$ cat config.mk
export PLATFORM = asap7
export DESIGN_NAME = branch_target_buffer
export DESIGN_NICKNAME = d
export VERILOG_FILES = /design/src/rtl/branch_target_buffer_pkg.sv /design/src/rtl/branch_target_buffer_sat_counter2.sv /design/src/rtl/branch_target_buffer.sv
export SDC_FILE = /design/constraint.sdc
export NUM_CORES = 2
export LEC_CHECK = 0
export BUFFER_PORTS_ARGS = -buffer_cell BUFx2_ASAP7_75t_R
export CAP_MARGIN = 5
export CELL_PAD_IN_SITES_DETAIL_PLACEMENT = 0
export CELL_PAD_IN_SITES_GLOBAL_PLACEMENT = 1
export CORE_ASPECT_RATIO = 0.75
export CORE_MARGIN = 1
export CORE_UTILIZATION = 55
export CORNER = BC
export CTS_CLUSTER_SIZE = 16
export DETAILED_ROUTE_END_ITERATION = 10
export PLACE_DENSITY = 0.88
export SLEW_MARGIN = 10
export SYNTH_ARGS = -nofsm -noshare
export SYNTH_HDL_FRONTEND = slang
export SYNTH_HIERARCHICAL = 1
export SYNTH_MINIMUM_KEEP_SIZE = 0
export SYNTH_SLANG_ARGS = --single-unit
$ cat constraint.sdc
# times in ps, capacitances in fF
create_clock -name clk -period 640 [get_ports clk]
set_clock_uncertainty 10 [all_clocks]
set_input_delay 32 -clock clk [delete_from_list [all_inputs] [get_ports clk]]
set_output_delay 32 -clock clk [all_outputs]
set_load 0.5 [all_outputs]
$ cat src/rtl/branch_target_buffer_pkg.sv
// Shared types for the branch target buffer: direction-counter states and
// the per-entry record held in the table.
package branch_target_buffer_pkg;

    localparam int DATA_WIDTH          = 32;
    localparam int BTB_ENTRIES_DEFAULT = 16;

    // Widest tag any legal table size can need (the smallest table has 2
    // entries, so 1 index bit). Narrower tags are zero-extended into this
    // field, which keeps the entry layout independent of the table size.
    localparam int TAG_W_MAX = DATA_WIDTH - 3;

    // 2-bit saturating direction counter; bit 1 is the taken prediction.
    typedef enum logic [1:0] {
        SNT = 2'b00,
        WNT = 2'b01,
        WT  = 2'b10,
        ST  = 2'b11
    } bp_state_e;

    typedef struct packed {
        logic                  valid;
        logic [TAG_W_MAX-1:0]  tag;
        logic [DATA_WIDTH-1:0] target;
        bp_state_e             state;
    } btb_entry_t;

endpackage

$ cat src/rtl/branch_target_buffer_sat_counter2.sv
// Next-state function of the 2-bit saturating direction counter.
module sat_counter2
    import branch_target_buffer_pkg::*;
(
    input  bp_state_e state_i,
    input  logic      taken_i,
    output bp_state_e state_o
);

    // Taken climbs toward ST, not-taken falls toward SNT; both ends saturate.
    always_comb begin
        state_o = state_i;
        unique case (state_i)
            SNT: state_o = taken_i ? WNT : SNT;
            WNT: state_o = taken_i ? WT  : SNT;
            WT:  state_o = taken_i ? ST  : WNT;
            ST:  state_o = taken_i ? ST  : WT;
            default: state_o = state_i;
        endcase
    end

endmodule

$ cat src/rtl/branch_target_buffer.sv
// Direct-mapped, tagged branch target buffer. Fetch gets a zero-latency
// prediction for its PC; decode writes resolved outcomes, visible next cycle.
module branch_target_buffer
    import branch_target_buffer_pkg::*;
#(
    parameter int BTB_ENTRIES = BTB_ENTRIES_DEFAULT
) (
    input  logic                  clk,
    input  logic                  rst_n,
    input  logic [DATA_WIDTH-1:0] lookup_pc_i,
    output logic                  hit_o,
    output logic                  predict_taken_o,
    output logic [DATA_WIDTH-1:0] predict_target_o,
    input  logic                  update_en_i,
    input  logic [DATA_WIDTH-1:0] update_pc_i,
    input  logic [DATA_WIDTH-1:0] update_target_i,
    input  logic                  update_taken_i,
    input  logic                  flush_i
);

    localparam int IDX_BITS = $clog2(BTB_ENTRIES);
    localparam int TAG_BITS = DATA_WIDTH - IDX_BITS - 2;

    typedef logic [IDX_BITS-1:0]  idx_t;
    typedef logic [TAG_W_MAX-1:0] tag_t;

    btb_entry_t entries_q [BTB_ENTRIES];

    // pc[1:0] never selects or tags anything: instructions are word aligned.
    logic unused_pc_lsbs;
    assign unused_pc_lsbs = ^{lookup_pc_i[1:0], update_pc_i[1:0]};

    idx_t lk_idx, up_idx;
    tag_t lk_tag, up_tag;

    assign lk_idx = lookup_pc_i[IDX_BITS+1:2];
    assign up_idx = update_pc_i[IDX_BITS+1:2];

    // Zero-extend the address tags into the fixed-width entry tag field.
    always_comb begin
        lk_tag = '0;
        up_tag = '0;
        lk_tag[TAG_BITS-1:0] = lookup_pc_i[DATA_WIDTH-1:IDX_BITS+2];
        up_tag[TAG_BITS-1:0] = update_pc_i[DATA_WIDTH-1:IDX_BITS+2];
    end

    // ---------------- lookup: straight off the registered table ----------
    btb_entry_t lk_ent;
    assign lk_ent           = entries_q[lk_idx];
    assign hit_o            = lk_ent.valid && (lk_ent.tag == lk_tag);
    assign predict_taken_o  = hit_o & lk_ent.state[1];
    assign predict_target_o = hit_o ? lk_ent.target : '0;

    // ---------------- update path ----------------------------------------
    btb_entry_t up_ent, wr_ent;
    logic       up_hit, wr_en;
    bp_state_e  up_state_nxt;

    assign up_ent = entries_q[up_idx];
    assign up_hit = up_ent.valid && (up_ent.tag == up_tag);

    sat_counter2 u_sat (
        .state_i (up_ent.state),
        .taken_i (update_taken_i),
        .state_o (up_state_nxt)
    );

    // Build the replacement entry: train on a hit, allocate weakly-taken on a
    // taken miss; a not-taken hit keeps the entry valid even at SNT.
    always_comb begin
        wr_en  = 1'b0;
        wr_ent = up_ent;
        if (update_en_i) begin
            if (up_hit) begin
                wr_en        = 1'b1;
                wr_ent.state = up_state_nxt;
                if (update_taken_i) begin
                    wr_ent.target = update_target_i;
                end
            end else if (update_taken_i) begin
                wr_en         = 1'b1;
                wr_ent.valid  = 1'b1;
                wr_ent.tag    = up_tag;
                wr_ent.target = update_target_i;
                wr_ent.state  = WT;
            end
        end
    end

    // Table storage; flush only drops valid bits and overrides any update.
    always_ff @(posedge clk or negedge rst_n) begin
        if (!rst_n) begin
            for (int i = 0; i < BTB_ENTRIES; i++) begin
                entries_q[i] <= '0;
            end
        end else if (flush_i) begin
            for (int i = 0; i < BTB_ENTRIES; i++) begin
                entries_q[i].valid <= 1'b0;
            end
        end else if (wr_en) begin
            entries_q[up_idx] <= wr_ent;
        end
    end

endmodule

# == Yosys cells after proc, flatten, opt, wreduce, memory -nomap -nowiden ==
# Cells that the tools add are included.
# Widths: inputs -> output; s select.
# word_totals
inputBits,101
ff_bits,1024
wordCells,122
out_inout_bits,34
# classes
reduce_logical,6
magnitude_cmp,3
eq_ne,5
bitwise,4
mux,40
# op_table
operator,count
$bwmux 1024,1
$mux 1024,1
$bmux 64 s4,2
$mux 64,7
$demux 64 s4,1
$mux 32,2
$eq 29x26->1,2
$mux 34,1
$mux 30,1
$mux 1,21
$ge 5x5->1 const B,2
$not 4->5,2
$pmux 2 s4,1
$lt 5x1->1 const B,1
$eq 2x2->1 const B,2
$mux 2,2
$logic_and 1x1->1,3
$eq 2x1->1 const B,1
$logic_not 2->1,1
$reduce_and 2->1,1
$reduce_bool 2->1,1
$and 1x1->1,1
$not 1->1,1

# == Longest topological paths before layout ==
# depth
ltp_word,11
mapped_depth,18
ltp_nobuf,10

# == By module ==
# The synthesis kept the hierarchy.
# by_module_without_submodules
module,area_each_um2,seq_area_each_um2,cells_per_inst,instances
branch_target_buffer,1023.239,388.178,7979,1
sat_counter2,0.321,0.000,3,1

# == Worst setup path before layout ==
# Ideal clock, no wire load.
# synth_timing
kind,input to register
start,input port update_pc_i[3]
end,register entries_q[321] in the netlist's numbering
setup_slack_ps,250.9
stages,17
required_time_ps,624.8
arrival_ps,373.8
setup_ps,5.2
path_buffers,8
path_cell_list,BUFx6f -> BUFx6f -> BUFx6f -> BUFx2 -> BUFx2 -> BUFx2 -> BUFx2 -> OA211x2 -> OA21x2 -> AO21x1 -> AO21x1 -> MAJx2 -> INVx1 -> AND4x1 -> AOI21x1 -> BUFx2 -> OA21x2
# synth_rtl
element,line_no,rtl
"start, declared",branch_target_buffer.sv:15,"input logic [DATA_WIDTH-1:0] update_pc_i,"
"end signal, assigned by index",branch_target_buffer.sv:101,entries_q[up_idx] <= wr_ent;
"end, declared",branch_target_buffer.sv:27,btb_entry_t entries_q [BTB_ENTRIES];

# == Worst setup path in the final report ==
# layout_timing
start,input port lookup_pc_i[4]
end,output port predict_target_o[20]
# layout_between
elab_chain_cells,7
# layout_lines
element,line_no,rtl
"start, declared",branch_target_buffer.sv:10,"input logic [DATA_WIDTH-1:0] lookup_pc_i,"
$not 4->5 (not written as such) (*),branch_target_buffer.sv:49,assign lk_ent = entries_q[lk_idx];
$bmux 64 s4 (*),branch_target_buffer.sv:49,
$mux 64 (not written as such) (*) (2 in a row),branch_target_buffer.sv:49,
$eq 29x26->1,branch_target_buffer.sv:50,assign hit_o = lk_ent.valid && (lk_ent.tag == lk_tag);
$logic_and 1x1->1,branch_target_buffer.sv:50,
$mux 32 (*),branch_target_buffer.sv:52,assign predict_target_o = hit_o ? lk_ent.target : '0;
"end, declared",branch_target_buffer.sv:13,"output logic [DATA_WIDTH-1:0] predict_target_o,"
# Mark *: on every way between the ends. The rest lies on a longest branch, timed or not. The select of a mux whose other input is x is not followed.

==> metrics.md <==
| Metric | Value |
|---|---|
| Status | complete, no violations |
| Total Power | 7.693 mW |
| Synth area leaders | DFFASRHQNx1 (38%), OA211x2 (11%), AO21x1 (7.4%) |
| CP Capture Type | output pin |
| Layout cell share with drive strength beyond 1 | 24.58% |
| Avg WL per Cell | 3.642 um |
| GRT Total Usage | 18.69% |
| Mean number of vias per cell | 9.490 |
| Tightest Pin Transition | 269.0 ps |
| Arrival @ worst endpoint | 527 ps |
| Port Buffer Count | 130 |
| Max FFs per register | 1024 |
| CTS clk-pin slew, worst paths | 11 ps |
| CP Launch Type | primary input |
| Post-synthesis sequential area ratio | 37.92% |
| Worst Path Required | 598 ps |
| Tcrit/Tclk final | 88.97% |
| Largest net degree at the start of global routing | 135 |
| Diode count | 0 |
| Htree depth | 3 |
| Critical path class | in -> out |
| Site row count | 138 |
| Area growth syn-to-layout | 6.146% |
| Cell count after synthesis | 7982 |
| Root buf cell | BUFx16f |
| CP Max Fanout | 56 |
| Residual DRC | 0 |
| Worst min-delay path category | in -> async |
| DRT antenna net count | 0 |
| Clock buffer count from CTS | 73 |
| Initial core utilization | 55.24% |
| First-pass DRT Iterations | 6 |
| CTS Hold Buffers Added | 54 |
| Reg power frac | 39.0% |
| Regs by FF count | entries_q (1024) |
| Post-CTS Resized | 0 |
| Fin nets | 8779 |
| Post-synth top area share | 37.92% |
| Worst ir drop on vdd | 3463 uV |
| Clk pwr share | 32.1% |
| Switch share | 31.41% |
| Die ar. | 2039 um2 |
| Most flop-heavy register | entries_q |
| Pwr Density | 7080 nW/um2 |
| Clock Latency Late Sink | 80 ps |
| Gr ovfl total | 0 |
| Core area | 1853 um2 |
| Die H | 39.36 um |
| Die width | 51.81 um |
| RSZ-0062 raised after global routing | no |
| Placer Congestion | 0.6206 |
| Rel. slew slack | 15.93% |
| Fmax | 1756 MHz |
| Synthesis warning total | 33 |
| Leak Pwr | 604.2 nW |
| DRT iter0 DRCs | 2813 |
| Register bit total from synthesis | 1024 |
| Detailed-route via count | 85.68k |
| Max Root-Sink Buffers | 3 |
| P_sw | 2.417 mW |
| Final min period | 569.4 ps |
| WL M2 | 9751 um |
| Combinational share of power | 28.9% |
| Leading area contributor after synthesis | DFFASRHQNx1 |
| Routed M3 length | 15230 um |
| Syn_area_per_cell | 0.1282 um2 |
| Most frequent cells in the layout | DFFASRHQNx1 (1024), TIEHIx1 (1024), OA211x2 (934), AO21x1 (869), NAND2x1 (847) |
| Max Cap Viol | 0 |
| Vias in the first global route | 70.91k |
| Distinct cells, synth | 43 |
| Int Pwr | 5.275 mW |
| Detailed Route WL | 32880 um |
| First-pass GRT wire length | 46200 um |
| Wire length on M4 | 6976 um |
| Sinks on Clock Net | 1024 |
| Setup tns final | 0 ps |
| Fin. Hold Viols | 0 |
| Top-Level Pins | 135 |
| Post-CTS setup buffer count | 0 |
| Setup violators final | 0 |
| CTS tree | done |
| Final Slew Violations | 0 |
| Final hold slack | 12.26 ps |
| Cell area after synthesis | 1024 um2 |
| Hpwl dp | 19490 um |
| Ys flop type | DFFASRHQNx1 |
| FFs w/ async S/R, synth | 100.0% |
==> layer usage <==
metal | track usage [%] | up-vias | part of all wire (%)
M1 | - | 28040 | -
M2 | 44.53 | 47340 | 30
M3 | 36.27 | 9466 | 46
M4 | 8.471 | 780 | 21
M5 | 3.053 | 42 | 2.7
M6 | 0.003017 | 9 | 0.073
M7 | 0.1023 | - | 0.073
==> final timing paths <==
kind,startpoint,end,slack [ps],cells after the start
worst min-delay path,rst_n,entries_q[604],12,6
worst max-delay path,lookup_pc_i[4],predict_target_o[20],71,13
max in group asynchronous,rst_n,entries_q[900],349,8
worst max register to register,entries_q[623],entries_q[792],168,12
min in group clk,update_target_i[18],entries_q[916],14,5
worst min register to register,entries_q[255],entries_q[255],29,1
==> kinds of logic (layout without fill, tap and decap cells) <==
group           count (synthesis)  in the layout  share of synthesized area, %
simple gates                 2272           2272                         19.94
buf+inv                      1558           1235                         9.505
other cells                     1           1024                      0.004273
xor+xnor                       25             25                        0.3917
compound gates               3100           3100                         32.21
fa+ha+maj                       2              2                       0.02564
flops                        1024           1024                         37.92
==> area by class of cell <==
type                            count  area, um2
Fill cell                        9959      766.6
Multi-Input combinational cell   5399      539.0
Sequential cell                  1024      388.2
Tie cell                         1024      44.79
Timing Repair Buffer              403      38.36
Inverter                          753      33.17
Clock buffer                       77      32.63
Tap cell                          346      10.09
Clock inverter                      2     0.2916
==> synth_stat cells, types with 2 or more instances <==
master and instances:
DFFASRHQNx1 1024, OA211x2 934, AO21x1 870, NAND2x1 857, INVx1 750, BUFx2 661, AND3x1 627, AOI21x1 626
OA21x2 561, OR3x1 284, NOR2x1 258, BUFx3 87, AND2x2 77, OAI21x1 77, OR4x1 76, BUFx6f 44
NOR3x1 35, XNOR2x2 23, AND4x1 21, AND5x1 11, AOI211x1 11, BUFx4f 9, OR5x1 9, NAND2x2 6
AO211x2 5, AO32x1 5, OR2x2 5, BUFx12f 4, INVx2 3, OA22x2 3, AND2x4 2, AO21x2 2
MAJx2 2, NAND3x1 2, OA33x2 2, XOR2x2 2
==> power groups by stage <==
stage | clock network, mW | registers (mW) | logic, mW
2_1_floorplan | 0 | 3.00 | 1.93
6_report | 2.47 | 3.00 | 2.22
4_1_cts | 2.45 | 3.00 | 2.18
3_3_place_gp | 0 | 3.04 | 2.14
3_5_place_dp | 0 | 3.04 | 2.17
5_1_grt | 2.53 | 3.02 | 2.30
==> critical path, cell delays in order <==
cell     delay (ps)
BUFx8            17
INVx3            71
OA211x2          57
OR3x1            21
OA211x2          26
AO21x1           28
XNOR2x2          26
AND4x1           21
AND5x1           33
AND4x1           48
BUFx3            31
OA21x2           22
BUFx2            13
==> metrics by stage <==
stage / instances / worst slack, ps / utilization [%] / instance area, um2
2_1_floorplan: 9005 / 250.9 / - / 1068
3_3_place_gp: 8894 / 91.78 / 56.62 / 1049
3_5_place_dp: 8894 / 91.73 / 56.62 / 1049
4_1_cts: 9027 / 116.1 / 58.61 / 1086
5_1_grt: 9028 / 78.55 / 58.63 / 1086
6_report: 9028 / 70.61 / 58.63 / 1086
Note: power is estimated with default switching activity, not from simulation.
